[src/rtl/pe_network_interface.sv]
// Local-port network interface: packs PE payloads into single-flit packets, injects them under
// credit flow control, and buffers ejected flits for the PE. Define NI_LOOPBACK_EN for local loopback.
module pe_network_interface #(
    parameter int TX_DEPTH         = 4,
    parameter int RX_DEPTH         = 4,
    parameter int ROUTER_BUF_DEPTH = 4
) (
    input  logic                                  clk,
    input  logic                                  rst,
    input  logic [1:0]                            my_cluster,
    input  logic [1:0]                            my_local,
    input  logic [15:0]                           tx_data,
    input  logic [1:0]                            tx_dst_cluster,
    input  logic [1:0]                            tx_dst_local,
    input  logic                                  tx_valid,
    output logic                                  tx_ready,
    output logic [19:0]                           inject,
    output logic                                  inject_valid,
    input  logic                                  credit_in,
    input  logic [19:0]                           eject,
    input  logic                                  eject_valid,
    output logic [15:0]                           rx_data,
    output logic                                  rx_valid,
    input  logic                                  rx_ready,
    output logic [$clog2(ROUTER_BUF_DEPTH+1)-1:0] credits,
    output logic                                  rx_overflow,
    output logic                                  credit_err,
    output logic [7:0]                            drop_count
);
    localparam int TX_AW = $clog2(TX_DEPTH);
    localparam int RX_AW = $clog2(RX_DEPTH);
    localparam int CW    = $clog2(ROUTER_BUF_DEPTH + 1);

    localparam logic [CW-1:0]    CREDIT_MAX = CW'(ROUTER_BUF_DEPTH);
    localparam logic [CW-1:0]    CREDIT_ONE = CW'(1);
    localparam logic [TX_AW:0]   TX_PTR_ONE = (TX_AW + 1)'(1);
    localparam logic [RX_AW:0]   RX_PTR_ONE = (RX_AW + 1)'(1);

    logic [19:0]    tx_mem [TX_DEPTH];
    logic [TX_AW:0] tx_wr_ptr, tx_rd_ptr;
    logic [19:0]    tx_head;
    logic           tx_empty, tx_full, tx_push, tx_pop, tx_inject;

    logic [15:0]    rx_mem [RX_DEPTH];
    logic [RX_AW:0] rx_wr_ptr, rx_rd_ptr;
    logic [15:0]    rx_wdata;
    logic           rx_empty, rx_full, rx_push, rx_pop, rx_drop;

    logic           lb_hit, lb_go;
    logic           unused_eject_dst;

    assign tx_empty = (tx_wr_ptr == tx_rd_ptr);
    assign tx_full  = (tx_wr_ptr[TX_AW] != tx_rd_ptr[TX_AW]) &&
                      (tx_wr_ptr[TX_AW-1:0] == tx_rd_ptr[TX_AW-1:0]);
    assign tx_ready = !tx_full;
    assign tx_push  = tx_valid && !tx_full;
    assign tx_head  = tx_mem[tx_rd_ptr[TX_AW-1:0]];

`ifdef NI_LOOPBACK_EN
    // Locally addressed heads go straight to RX; router ejection owns the RX write port first.
    assign lb_hit = !tx_empty && (tx_head[19:16] == {my_cluster, my_local});
    assign lb_go  = lb_hit && !eject_valid && !rx_full;
`else
    logic unused_ids;
    assign lb_hit     = 1'b0;
    assign lb_go      = 1'b0;
    assign unused_ids = ^{my_cluster, my_local};
`endif

    assign tx_inject = !tx_empty && !lb_hit && (credits != '0);
    assign tx_pop    = tx_inject || lb_go;

    // NOTE: FIFO storage has no reset; the pointers alone define which entries are valid.
    always_ff @(posedge clk) begin
        if (tx_push) begin
            tx_mem[tx_wr_ptr[TX_AW-1:0]] <= {tx_dst_cluster, tx_dst_local, tx_data};
        end
    end

    // NOTE: sequential state uses non-blocking assignments so every register samples pre-edge values.
    always_ff @(posedge clk or negedge rst) begin
        if (!rst) begin
            tx_wr_ptr <= '0;
            tx_rd_ptr <= '0;
        end else begin
            if (tx_push) tx_wr_ptr <= tx_wr_ptr + TX_PTR_ONE;
            if (tx_pop)  tx_rd_ptr <= tx_rd_ptr + TX_PTR_ONE;
        end
    end

    always_ff @(posedge clk or negedge rst) begin
        if (!rst) begin
            inject       <= '0;
            inject_valid <= 1'b0;
        end else begin
            inject_valid <= tx_inject;
            if (tx_inject) inject <= tx_head;
        end
    end

    always_ff @(posedge clk or negedge rst) begin
        if (!rst) begin
            credits    <= CREDIT_MAX;
            credit_err <= 1'b0;
        end else begin
            unique case ({tx_inject, credit_in})
                2'b10: credits <= credits - CREDIT_ONE;
                2'b01: begin
                    if (credits == CREDIT_MAX) credit_err <= 1'b1;
                    else                       credits    <= credits + CREDIT_ONE;
                end
                default: ;
            endcase
        end
    end

    assign rx_empty = (rx_wr_ptr == rx_rd_ptr);
    assign rx_full  = (rx_wr_ptr[RX_AW] != rx_rd_ptr[RX_AW]) &&
                      (rx_wr_ptr[RX_AW-1:0] == rx_rd_ptr[RX_AW-1:0]);
    assign rx_valid = !rx_empty;
    assign rx_data  = rx_mem[rx_rd_ptr[RX_AW-1:0]];
    assign rx_pop   = rx_valid && rx_ready;

    // A full FIFO still accepts a flit when the head leaves in the same cycle.
    assign rx_push  = (eject_valid || lb_go) && (!rx_full || rx_pop);
    assign rx_drop  = eject_valid && rx_full && !rx_pop;
    assign rx_wdata = eject_valid ? eject[15:0] : tx_head[15:0];
    assign unused_eject_dst = ^eject[19:16];

    always_ff @(posedge clk) begin
        if (rx_push) rx_mem[rx_wr_ptr[RX_AW-1:0]] <= rx_wdata;
    end

    always_ff @(posedge clk or negedge rst) begin
        if (!rst) begin
            rx_wr_ptr   <= '0;
            rx_rd_ptr   <= '0;
            rx_overflow <= 1'b0;
            drop_count  <= '0;
        end else begin
            if (rx_push) rx_wr_ptr <= rx_wr_ptr + RX_PTR_ONE;
            if (rx_pop)  rx_rd_ptr <= rx_rd_ptr + RX_PTR_ONE;
            if (rx_drop) begin
                rx_overflow <= 1'b1;
                if (drop_count != 8'hFF) drop_count <= drop_count + 8'd1;
            end
        end
    end

endmodule

[config.mk]
export PLATFORM = asap7
export DESIGN_NAME = pe_network_interface
export DESIGN_NICKNAME = d
export VERILOG_FILES = /design/src/rtl/pe_network_interface.sv
export SDC_FILE = /design/constraint.sdc
export NUM_CORES = 1
export LEC_CHECK = 0
export ABC_AREA = 1
export BUFFER_PORTS_ARGS = -buffer_cell BUFx2_ASAP7_75t_R
export CORE_MARGIN = 1
export CORE_UTILIZATION = 35
export CORNER = TC
export DETAILED_ROUTE_END_ITERATION = 7
export PLACE_DENSITY = 0.64
export SYNTH_ARGS = -nofsm -noshare
export SYNTH_HDL_FRONTEND = slang
export SYNTH_SLANG_ARGS = --single-unit
[constraint.sdc]
# times in ps, capacitances in fF
create_clock -name clk -period 680 [get_ports clk]
set_input_delay 102 -clock clk [delete_from_list [all_inputs] [get_ports clk]]
set_output_delay 102 -clock clk [all_outputs]
set_load 5 [all_outputs]
==> insert_results.sql, run 1 <==
INSERT INTO impl_metrics (metric_group, metric, value, unit) VALUES
('min_path', 'hold-path-cell-count', '3', ''),
('global_routing', 'grt_first_pass_wirelength', '3829', 'um'),
('min_path', 'hold_path_end', 'tx_mem[3][17]', ''),
('sta', 'tightest_slew', '228.7', 'ps'),
('route', 'route.final.wire_length', '2413', 'um'),
('sta', 'rsz0062_at_grt', 'false', ''),
('clocking', 'post_cts.repair.setup_buffers', '0', ''),
('sta', 'final.period_utilization', '0.8087', ''),
('floorplan', 'floorplan.initialDensity', '0.3533', ''),
('flow_run', 'drv_cap', '0', ''),
('route', 'detail_route.first_pass.iterations', '4', ''),
('floorplan', 'die_h', '21.56', 'um'),
('final_layout', 'post-route-util', '0.3911', ''),
('synthesis', 'post_synth_num_cell_types', '30', ''),
('clocking', 'numCtsBuffers', '17', ''),
('final_layout', 'nets', '1167', ''),
('setup_path', 'worst_setup_slack_for_register_to_register_paths', '217', 'ps'),
('place', 'port_buffers', '93', ''),
('synthesis', 'ys_top_cells_by_area', 'DFFHQNx1, DFFASRHQNx1, NAND2x1, OAI21x1, OA21x2', ''),
('status', 'run_status', 'completed', ''),
('sta', 'fmaxAchievable', '1818', 'MHz'),
('synthesis', 'ys_seq_elements', '190', ''),
('synthesis', 'post_synth.cell_area_avg', '0.1332', 'um^2'),
('route', 'post_drt_wl_per_cell', '1.896', 'um'),
('clocking', 'path_clk_slew', '21', 'ps'),
('sta', 'finalSetupViolations', '0', ''),
('setup_path', 'critical_path.max_fanout', '22', ''),
('clocking', 'cts.sinks', '190', ''),
('clocking', 'insertion_delay', '87', 'ps'),
('setup_path', 'worstReg2RegEnd', 'tx_wr_ptr[2]', ''),
('sta', 'timing_hold_violations_final', '0', ''),
('global_routing', 'globalRoutem3Util', '0.1306', ''),
('synthesis', 'yosys_warnings', '1', ''),
('clocking', 'cts_htree_levels', '4', ''),
('min_path', 'hold_start', 'tx_dst_local[1]', ''),
('place', 'hpwl', '1701', 'um'),
('power_and_ir_drop', 'leakage', '112.3', 'nW'),
('global_routing', 'first_global_vias', '7487', ''),
('floorplan', 'full_die_area', '464.7', 'um^2'),
('setup_path', 'worst-endpoint-arrival', '448', 'ps'),
('route', 'drt-initial-drc-count', '163', ''),
('synthesis', 'netlist.area_leader.share', '0.3136', ''),
('floorplan', 'chipWidth', '21.56', 'um'),
('setup_path', 'cp_data_required_time', '578', 'ps'),
('final_layout', 'syn_to_final_growth', '10.70', '%'),
('global_routing', 'globalRoutem2Util', '0.1490', ''),
('setup_path', 'endpoint_kind', 'primary output', ''),
('min_path', 'holdCritPathClass', 'primary input to register', ''),
('route', 'detail_route.drc_violations', '0', ''),
('place', 'routabilityCongestion', '0.5205', ''),
('setup_path', 'startpoint_type', 'register', ''),
('synthesis', 'synth_cells', '1005', ''),
('power_and_ir_drop', 'irDropWorstVdd', '3.409', 'mV'),
('floorplan', 'io_pins', '102', ''),
('route', 'number_of_nets_still_failing_antenna_checks_after_routing', '0', ''),
('setup_path', 'crit_type', 'register to primary output', ''),
('final_layout', 'post_route_cells_drive_above_1_share', '0.2356', ''),
('clocking', 'post_cts_hold_buffer_count', '0', ''),
('floorplan', 'rows', '72', ''),
('floorplan', 'core_box_area', '379.0', 'um^2'),
('clocking', 'ctsLongestPathBuffers', '2', ''),
('power_and_ir_drop', 'power-per-cell-area', '13650', 'nW/um^2'),
('sta', 'relSlewSlack', '0.2854', ''),
('clocking', 'clock_tree_from_tritoncts', 'done', ''),
('final_layout', 'antenna-diode-count', '0', ''),
('sta', 'fin_crit', '549.9', 'ps'),
('synthesis', 'synth_sequential_area_ratio', '0.4439', ''),
('global_routing', 'grt.total_usage', '0.06528', ''),
('final_layout', 'final_cell_mix', 'INVx1, NAND2x1, DFFHQNx1', ''),
('sta', 'finClkSkew', '6.946', 'ps'),
('clocking', 'cts.root.buffer_cell', 'BUFx4', ''),
('route', 'vias', '8099', ''),
('global_routing', 'global_route.peak_usage_layer', 'M2', ''),
('setup_path', 'worst_reg2reg_path_depth', '7', ''),
('route', 'via_per_inst', '6.362', ''),
('synthesis', 'combined_area_of_all_synthesized_cells', '133.9', 'um^2'),
('clocking', 'cts_repair_resize_count', '0', ''),
('synthesis', 'synth_largest_area_cell', 'DFFHQNx1', ''),
('global_routing', 'grt_use_m4', '0.02257', ''),
('global_routing', 'grt-ovfl-total', '0', ''),
('sta', 'setup-tns-final', '0', 'ps'),
('setup_path', 'regToRegStartpoint', 'tx_rd_ptr[0]', ''),
('sta', 'drv_slew', '0', ''),
('final_layout', 'commonest_non_fill_non_tap_cell_in_the_layout', 'INVx1', ''),
('global_routing', 'pin_count_of_the_biggest_net_entering_global_routing', '47', '');
==> worst max path at each step <==
stage                      start      endpoint  cells after the start
global route        rx_rd_ptr[0]   rx_data[10]                      5
global placement    tx_rd_ptr[0]  tx_wr_ptr[2]                      7
detailed placement  tx_rd_ptr[0]  tx_wr_ptr[2]                      7
floorplan           tx_rd_ptr[0]    credits[2]                     11
finish              rx_rd_ptr[0]   rx_data[10]                      5
CTS                 rx_rd_ptr[0]   rx_data[10]                      5
==> metrics by stage <==
step	power [mW]	setup slack, ps	instance area (um^2)	instances	hold slack, ps
floorplan	1.624	340.9	135.9	1050	49.35
detailed placement	1.741	212.1	141.8	1241	51.32
finish	2.023	130.1	148.2	1273	42.72
global route	2.105	101.8	148.2	1273	37.99
global placement	1.729	219.3	141.6	1240	50.63
CTS	2.040	123.2	148.2	1273	39.98
==> registers in the layout, summed over array words and instances, names as in the netlist <==
signal / flops
tx_mem: 80
rx_mem: 64
inject: 20
drop_count: 8
credits: 3
rx_rd_ptr: 3
rx_wr_ptr: 3
tx_rd_ptr: 3
tx_wr_ptr: 3
credit_err: 1
inject_valid: 1
rx_overflow: 1
==> logic make-up (layout without fill, tap and decap cells) <==
group | Yosys count | count (layout) | synth area share
other | 1 | 46 | 0.0003267
xor gates and xnor gates | 22 | 22 | 0.02646
and+or+nand+nor | 258 | 258 | 0.1745
DFF | 190 | 190 | 0.4439
adders and majority gates | 1 | 1 | 0.001525
buffers and inverters | 228 | 307 | 0.1029
AOI/OAI and AO/OA | 305 | 305 | 0.2505
==> worst max-delay path, stage by stage (launching register included) <==
cell and delay, ps:
DFFASRHQNx1 57, BUFx3 41, INVx1 78, NOR2x1 89, AO221x1 57, BUFx2 31
==> power breakdown <==
part,internal [mW],switching (mW),leakage [nW]
registers,0.614,0.104,41.1
logic,0.424,0.578,62.0
clock network,0.176,0.127,9.18
==> layout make-up <==
type	count	area, um^2
timing repair buffer	108	8.209
tap	144	4.199
clock inverter	7	0.8748
tie	46	2.012
inverter	167	7.319
fill	1893	230.7
sequential	190	59.43
multi-input combinational	586	60.64
clock buffer	25	5.540
==> routing by layer <==
layer / part of all wire / routed length [um]
M7: 0 / 0
M6: 0 / 0
M5: 0.030 / 73
M4: 0.066 / 159
M3: 0.48 / 1167
M2: 0.42 / 1012
==> Yosys cell counts <==
master         n
BUFx12f        2
OR3x1          7
XOR2x2        15
XOR2x1         1
AO22x1        15
OAI21x1      108
BUFx2         23
OA21x2        73
BUFx6f        19
XNOR2x2        6
AND3x1         3
NOR2x2         5
INVx1        166
AOI22x1        2
NAND2x1      162
AO21x1        63
INVx2          1
NAND3x1        3
DFFASRHQNx1   46
OR2x6          1
NOR2x1        51
AOI21x1       24
AO221x1       20
BUFx3         17
NAND2x2        3
DFFHQNx1     144
TIEHIx1        1
AND2x2        22
FAx1           1
AND4x1         1
Power figures use the tool's default switching activity.
==> inputs of run 2 (changes only) <==
Settings changed: ABC_AREA 1 to 0, PLACE_DENSITY 0.64 to 0.66.
Clock period 680 ps to 460 ps, I/O delays scaled along.
==> run 2 against run 1 <==
Compared with the run above:
- first-iteration DRC count shrank 17%
- synthesized cell count increased by 1.6%
- die area is 0.49% lower
- highest routed layer unchanged
- worst setup slack worse by 78 ps
- cell area up 0.90%
- wire length increased by 13%
- combinational power rose by 65%
- critical path type unchanged
- largest power group unchanged
==> insert_results.sql, run 2 <==
INSERT INTO impl_metrics (metric_group, metric, value, unit) VALUES
('route', 'post_drt_wl_per_cell', '2.142', 'um'),
('global_routing', 'pin_count_of_the_biggest_net_entering_global_routing', '83', ''),
('floorplan', 'core_box_area', '372.7', 'um^2'),
('final_layout', 'fin_cells', '1277', ''),
('power_and_ir_drop', 'irDropWorstVdd', '6.416', 'mV'),
('place', 'routabilityCongestion', '0.5243', ''),
('synthesis', 'synth_cells', '1021', ''),
('clocking', 'insertion_delay', '90', 'ps'),
('setup_path', 'worst-endpoint-arrival', '339', 'ps'),
('floorplan', 'floorplan.initialDensity', '0.3573', ''),
('synthesis', 'ys_top_cells_by_area', 'DFFHQNx1, DFFASRHQNx1, AO21x1, NAND2x1, INVx1', ''),
('min_path', 'holdCritPathClass', 'primary input to register', ''),
('route', 'number_of_nets_still_failing_antenna_checks_after_routing', '0', ''),
('clocking', 'cts.root.buffer_cell', 'BUFx4', ''),
('final_layout', 'nets', '1173', ''),
('floorplan', 'io_pins', '102', ''),
('clocking', 'cts_repair_resize_count', '0', ''),
('place', 'port_buffers', '93', ''),
('setup_path', 'cp_data_required_time', '391', 'ps'),
('flow_run', 'drv_cap', '0', ''),
('setup_path', 'critical_path.startpoint', 'rx_rd_ptr[0]', ''),
('clocking', 'cts_htree_levels', '4', ''),
('power_and_ir_drop', 'power-per-cell-area', '21270', 'nW/um^2'),
('sta', 'final.period_utilization', '0.8871', ''),
('global_routing', 'grt.total_usage', '0.07214', ''),
('synthesis', 'synthMostInstantiatedCell', 'INVx1', ''),
('synthesis', 'netlist.area_leader.share', '0.3153', ''),
('synthesis', 'synth_largest_area_cell', 'DFFHQNx1', ''),
('final_layout', 'commonest_non_fill_non_tap_cell_in_the_layout', 'INVx1', ''),
('sta', 'final_critical_path_setup_slack', '51.92', 'ps'),
('sta', 'setup-tns-final', '0', 'ps'),
('route', 'vias', '8993', ''),
('synthesis', 'netlist_top_cells_count', 'INVx1, DFFHQNx1, AO21x1, NAND2x1, BUFx2', ''),
('synthesis', 'asyncSetResetFlopFracSynth', '0.2421', ''),
('place', 'hpwl', '1745', 'um'),
('setup_path', 'critical-path-slowest-cell', 'OA211x2', ''),
('setup_path', 'endpoint_kind', 'primary output', ''),
('synthesis', 'post_synth_top_flop', 'DFFHQNx1', ''),
('place', 'pre_cts_slack', '70.38', 'ps'),
('setup_path', 'worstPathCellList', 'INVx1, OA211x2, AO21x1, BUFx2', ''),
('global_routing', 'first_global_vias', '8065', ''),
('sta', 'timing_hold_violations_final', '0', ''),
('route', 'drt-initial-drc-count', '135', ''),
('global_routing', 'grt-ovfl-total', '0', ''),
('clocking', 'clock_tree_from_tritoncts', 'done', ''),
('synthesis', 'post_synth_num_cell_types', '36', ''),
('sta', 'finalSetupViolations', '0', ''),
('clocking', 'path_clk_slew', '21', 'ps'),
('status', 'run_status', 'completed', ''),
('setup_path', 'regToRegStartpoint', 'tx_rd_ptr[0]', ''),
('clocking', 'post_cts_hold_buffer_count', '0', ''),
('final_layout', 'post_route_cells_drive_above_1_share', '0.2564', ''),
('sta', 'drv_slew', '0', ''),
('setup_path', 'worst_reg2reg_path_depth', '5', ''),
('clocking', 'numCtsBuffers', '17', ''),
('synthesis', 'combined_area_of_all_synthesized_cells', '133.2', 'um^2'),
('floorplan', 'rows', '71', ''),
('clocking', 'post_cts.repair.setup_buffers', '0', ''),
('sta', 'fin_crit', '408.1', 'ps'),
('synthesis', 'post_synth.cell_area_avg', '0.1304', 'um^2'),
('sta', 'tightest_slew', '212.7', 'ps'),
('route', 'via_per_inst', '7.042', ''),
('setup_path', 'critical_path.max_stage_delay', '69', 'ps'),
('place', 'numPlacedInstances', '1238', ''),
('setup_path', 'worst_setup_slack_for_register_to_register_paths', '61', 'ps'),
('setup_path', 'crit_type', 'register to primary output', ''),
('setup_path', 'critical_path.endpoint', 'rx_data[13]', ''),
('clocking', 'ctsLongestPathBuffers', '2', ''),
('floorplan', 'die_h', '21.51', 'um'),
('global_routing', 'grt_first_pass_wirelength', '4233', 'um'),
('synthesis', 'ys_seq_elements', '190', ''),
('final_layout', 'antenna-diode-count', '0', ''),
('synthesis', 'synth_sequential_area_ratio', '0.4463', ''),
('setup_path', 'worstReg2RegEnd', 'inject[9]', ''),
('final_layout', 'syn_to_final_growth', '12.31', '%'),
('final_layout', 'largest_register_ff_count', '80', ''),
('synthesis', 'yosys_warnings', '1', ''),
('route', 'detail_route.drc_violations', '0', ''),
('clocking', 'cts.sinks', '190', ''),
('sta', 'rsz0062_at_grt', 'false', ''),
('route', 'route.final.wire_length', '2735', 'um'),
('setup_path', 'critical_path.max_fanout', '19', ''),
('floorplan', 'full_die_area', '462.5', 'um^2'),
('sta', 'finClkSkew', '8.002', 'ps'),
('sta', 'relSlewSlack', '0.3353', ''),
('setup_path', 'startpoint_type', 'register', ''),
('route', 'detail_route.first_pass.iterations', '4', ''),
('floorplan', 'chipWidth', '21.51', 'um'),
('power_and_ir_drop', 'leakage', '110.4', 'nW'),
('final_layout', 'final_cell_mix', 'INVx1, DFFHQNx1, AO21x1', ''),
('sta', 'fmaxAchievable', '2450', 'MHz');
run 2: layer usage:
layer	routed length (um)	GRT usage	up-vias
M1	-	-	3545
M2	1122	0.1675	4982
M3	1349	0.1484	413
M4	217	0.02028	53
M5	46	0.01443	0
M6	0	0	0
M7	0	0	-
run 2: worst min-delay path by stage:
| stage | startpoint | endpoint | slack (ps) | cells after the start |
|---|---|---|---|---|
| floorplan | rst | credits[2] | 42 | 0 |
| detailed placement | tx_mem[3][14] | tx_mem[3][14] | 52 | 1 |
| CTS | rx_ready | rx_rd_ptr[0] | 1 | 3 |
| global route | tx_dst_cluster[1] | tx_mem[1][19] | 0.2 | 3 |
| finish | tx_data[15] | tx_mem[3][15] | 6 | 3 |
| global placement | tx_mem[3][14] | tx_mem[3][14] | 52 | 1 |
run 2: worst max-delay path, delay by kind of cell, from the launching register on:
kind	cells	cell delay, ps
DFF	1	66
AOI/OAI and AO/OA	2	94
buffers and inverters	2	84
run 2: metrics by stage:
stage	power [mW]	utilization	hold slack (ps)	area, um^2
after detailed placement	2.762	0.3784	52.19	141.0
after floorplan	2.558	-	42.33	135.1
after global placement	2.748	0.3784	51.81	141.0
after global routing	3.296	0.4013	0.2163	149.5
after CTS	3.197	0.3999	1.073	149.0
final	3.182	0.4013	5.795	149.5
run 2: cell families after synthesis:
group,after synthesis,share of synthesized area
compound gates,300,0.2381
buf+inv,252,0.1072
simple gates,252,0.1760
flops,190,0.4463
xor+xnor,25,0.03055
fa+ha+maj,1,0.001533
other cells,1,0.0003285
run 2: cell type report:
| class | instances | area (um^2) |
|---|---|---|
| Fill cell | 1762 | 223.1 |
| Sequential cell | 190 | 59.43 |
| Multi-Input combinational cell | 578 | 59.41 |
| Timing Repair Buffer | 118 | 9.040 |
| Inverter | 171 | 7.480 |
| Clock buffer | 19 | 4.243 |
| Tap cell | 142 | 4.141 |
| Clock inverter | 13 | 3.791 |
| Tie cell | 46 | 2.012 |
run 2: report_power, final:
group	internal [mW]	total, mW	leakage (nW)	switching (mW)
Combinational	0.760	1.65	60.2	0.891
Clock	0.221	0.444	8.82	0.224
Sequential	0.935	1.09	41.3	0.152
==> inputs of run 3 (changes only) <==
Settings changed: CORE_UTILIZATION 35 to 30, PLACE_DENSITY 0.66 to 0.6, SLEW_MARGIN set to 20.
==> run 3 against run 2 <==
Compared with the run above:
- via count increased by 1.4%
- register-to-register slack improved by 30 ps
- sequential share of layout area decreased by 0.48 points
- global-route usage decreased by 0.77 points
- non-clock buffer count increased by 33
- clock-buffer cell count increased by 4
- cell count increased by 3.5%
- sequential cell count unchanged
- hold slack improved by 12 ps
- total power decreased by 0.56%
- critical path type unchanged
- critical endpoint is now rx_data[9]
- largest power group unchanged
==> insert_results.sql, run 3 (synthesized netlist as in run 2, its figures left out) <==
INSERT INTO impl_metrics (metric_group, metric, value, unit) VALUES
('clocking', 'clock_tree_from_tritoncts', 'done', ''),
('setup_path', 'worst-endpoint-arrival', '344', 'ps'),
('global_routing', 'grt-ovfl-total', '0', ''),
('setup_path', 'critical_path.max_stage_delay', '70', 'ps'),
('sta', 'setup-tns-final', '0', 'ps'),
('place', 'hpwl', '1753', 'um'),
('setup_path', 'critical-path-slowest-cell', 'OA211x2', ''),
('global_routing', 'globalRoutem3Util', '0.1307', ''),
('final_layout', 'syn_to_final_growth', '13.68', '%'),
('setup_path', 'worst-path-buf-inv', '2', ''),
('clocking', 'cts.sinks', '190', ''),
('route', 'drt-initial-drc-count', '170', ''),
('floorplan', 'core_box_area', '436.7', 'um^2'),
('clocking', 'post_cts_hold_buffer_count', '32', ''),
('global_routing', 'pin_count_of_the_biggest_net_entering_global_routing', '83', ''),
('sta', 'finalSetupViolations', '0', ''),
('flow_run', 'drv_cap', '0', ''),
('global_routing', 'first_global_vias', '8303', ''),
('sta', 'tightest_slew', '212.1', 'ps'),
('global_routing', 'grt_first_pass_wirelength', '4327', 'um'),
('power_and_ir_drop', 'leakage', '112.8', 'nW'),
('sta', 'final.period_utilization', '0.8985', ''),
('final_layout', 'final_cell_mix', 'INVx1, DFFHQNx1, AO21x1', ''),
('global_routing', 'grt_use_m4', '0.02058', ''),
('sta', 'timing_hold_violations_final', '0', ''),
('setup_path', 'startpoint_type', 'register', ''),
('final_layout', 'antenna-diode-count', '0', ''),
('floorplan', 'floorplan.initialDensity', '0.3049', ''),
('clocking', 'numCtsBuffers', '17', ''),
('floorplan', 'full_die_area', '532.1', 'um^2'),
('setup_path', 'worst_path_dominant_cell_family', 'compound AO/OA/AOI/OAI gates', ''),
('route', 'via_per_inst', '6.895', ''),
('status', 'run_status', 'completed', ''),
('place', 'port_buffers', '93', ''),
('global_routing', 'global_route.peak_usage_layer', 'M2', ''),
('global_routing', 'grt.total_usage', '0.06448', ''),
('route', 'detail_route.drc_violations', '0', ''),
('final_layout', 'post-route-util', '0.3466', ''),
('place', 'placedInstanceArea', '141.3', 'um^2'),
('final_layout', 'nets', '1206', ''),
('clocking', 'cts_repair_resize_count', '0', ''),
('final_layout', 'largest_register_ff_count', '80', ''),
('final_layout', 'final_cell_area', '151.4', 'um^2'),
('route', 'detail_route.first_pass.iterations', '4', ''),
('global_routing', 'globalRoutem2Util', '0.1433', ''),
('setup_path', 'crit_type', 'register to primary output', ''),
('sta', 'finClkSkew', '8.035', 'ps'),
('setup_path', 'critical_path.max_fanout', '19', ''),
('power_and_ir_drop', 'power-per-cell-area', '20900', 'nW/um^2'),
('sta', 'fmaxAchievable', '2419', 'MHz'),
('route', 'vias', '9115', ''),
('route', 'number_of_nets_still_failing_antenna_checks_after_routing', '0', ''),
('floorplan', 'die_h', '23.07', 'um'),
('route', 'post_drt_wl_per_cell', '2.098', 'um'),
('final_layout', 'commonest_non_fill_non_tap_cell_in_the_layout', 'INVx1', ''),
('clocking', 'cts.root.buffer_cell', 'BUFx4', ''),
('floorplan', 'io_pins', '102', ''),
('sta', 'holdWs', '17.88', 'ps'),
('final_layout', 'number_of_filler_cells_placed_in_the_layout', '2070', ''),
('power_and_ir_drop', 'irDropWorstVdd', '5.824', 'mV'),
('setup_path', 'worstPathCellList', 'INVx1, OA211x2, AO21x1, BUFx2', ''),
('floorplan', 'chipWidth', '23.07', 'um'),
('sta', 'drv_slew', '0', ''),
('setup_path', 'cp_data_required_time', '391', 'ps'),
('clocking', 'insertion_delay', '93', 'ps'),
('final_layout', 'post_route_cells_drive_above_1_share', '0.2774', ''),
('clocking', 'post_cts.repair.setup_buffers', '0', ''),
('floorplan', 'rows', '77', ''),
('route', 'route.final.wire_length', '2774', 'um'),
('sta', 'fin_crit', '413.3', 'ps'),
('sta', 'relSlewSlack', '0.3373', ''),
('clocking', 'path_clk_slew', '19', 'ps'),
('min_path', 'holdCritPathClass', 'primary input to async pin', ''),
('place', 'routabilityCongestion', '0.5158', ''),
('setup_path', 'endpoint_kind', 'primary output', ''),
('sta', 'rsz0062_at_grt', 'false', ''),
('clocking', 'ctsLongestPathBuffers', '2', ''),
('clocking', 'cts_htree_levels', '4', '');
==> run 3: cell count changes in the layout (fill, tap and decap cells not counted), moves of 2 or more <==
cell	before	now
INVx3	0	2
BUFx10	16	18
BUFx6f	3	5
BUFx3	15	11
INVx5	2	0
BUFx2	100	133
BUFx4f	0	3
CKINVDCx9p33	2	0
==> run 3: tightest hold or removal path: cells and delay by family <==
family	cells	cell delay (ps)
buffers and inverters	4	71
==> run 3: path summary, 6_finish.rpt <==
| path | slack [ps] | start | to | cells past startpoint |
|---|---|---|---|---|
| setup / recovery | 47 | rx_rd_ptr[0] | rx_data[9] | 4 |
| hold / removal | 18 | rst | inject[16] | 4 |
| setup reg to reg | 91 | tx_wr_ptr[1] | tx_mem[2][4] | 4 |
| hold reg to reg | 52 | tx_mem[3][7] | tx_mem[3][7] | 1 |
| max in group asynchronous | 386 | rst | inject[3] | 5 |
| min in group clk | 20 | tx_dst_local[1] | tx_mem[1][17] | 4 |
==> run 3: routing by layer <==
layer | vias up | routed length, um
M7 | - | 0
M6 | 0 | 0
M5 | 0 | 67
M4 | 72 | 192
M3 | 400 | 1384
M2 | 5035 | 1130
M1 | 3608 | -
==> run 3: final cells by class <==
| cell class | count | area [um^2] | area share |
|---|---|---|---|
| Clock buffer | 23 | 4.564 | 0.03015 |
| Clock inverter | 9 | 2.012 | 0.01329 |
| Inverter | 171 | 7.480 | 0.04941 |
| Multi-Input combinational cell | 578 | 59.41 | 0.3925 |
| Sequential cell | 190 | 59.43 | 0.3926 |
| Tap cell | 154 | 4.491 | 0.02967 |
| Tie cell | 46 | 2.012 | 0.01329 |
| Timing Repair Buffer | 151 | 11.97 | 0.07908 |
==> run 3: report_power, final <==
group / internal [mW] / total, mW / switching, mW
Combinational: 0.767 / 1.66 / 0.890
Sequential: 0.936 / 1.09 / 0.152
Clock: 0.217 / 0.419 / 0.201
Total: 1.92 / 3.16 / 1.24
==> run 3: metrics by stage <==
step           std cells  setup slack [ps]  power, mW
3_5_place_dp        1248             91.95      2.769
5_1_grt             1322             23.74      3.291
3_3_place_gp        1248             92.21      2.755
2_1_floorplan       1066             92.10      2.558
6_report            1322             46.67      3.164
4_1_cts             1312             38.92      3.185
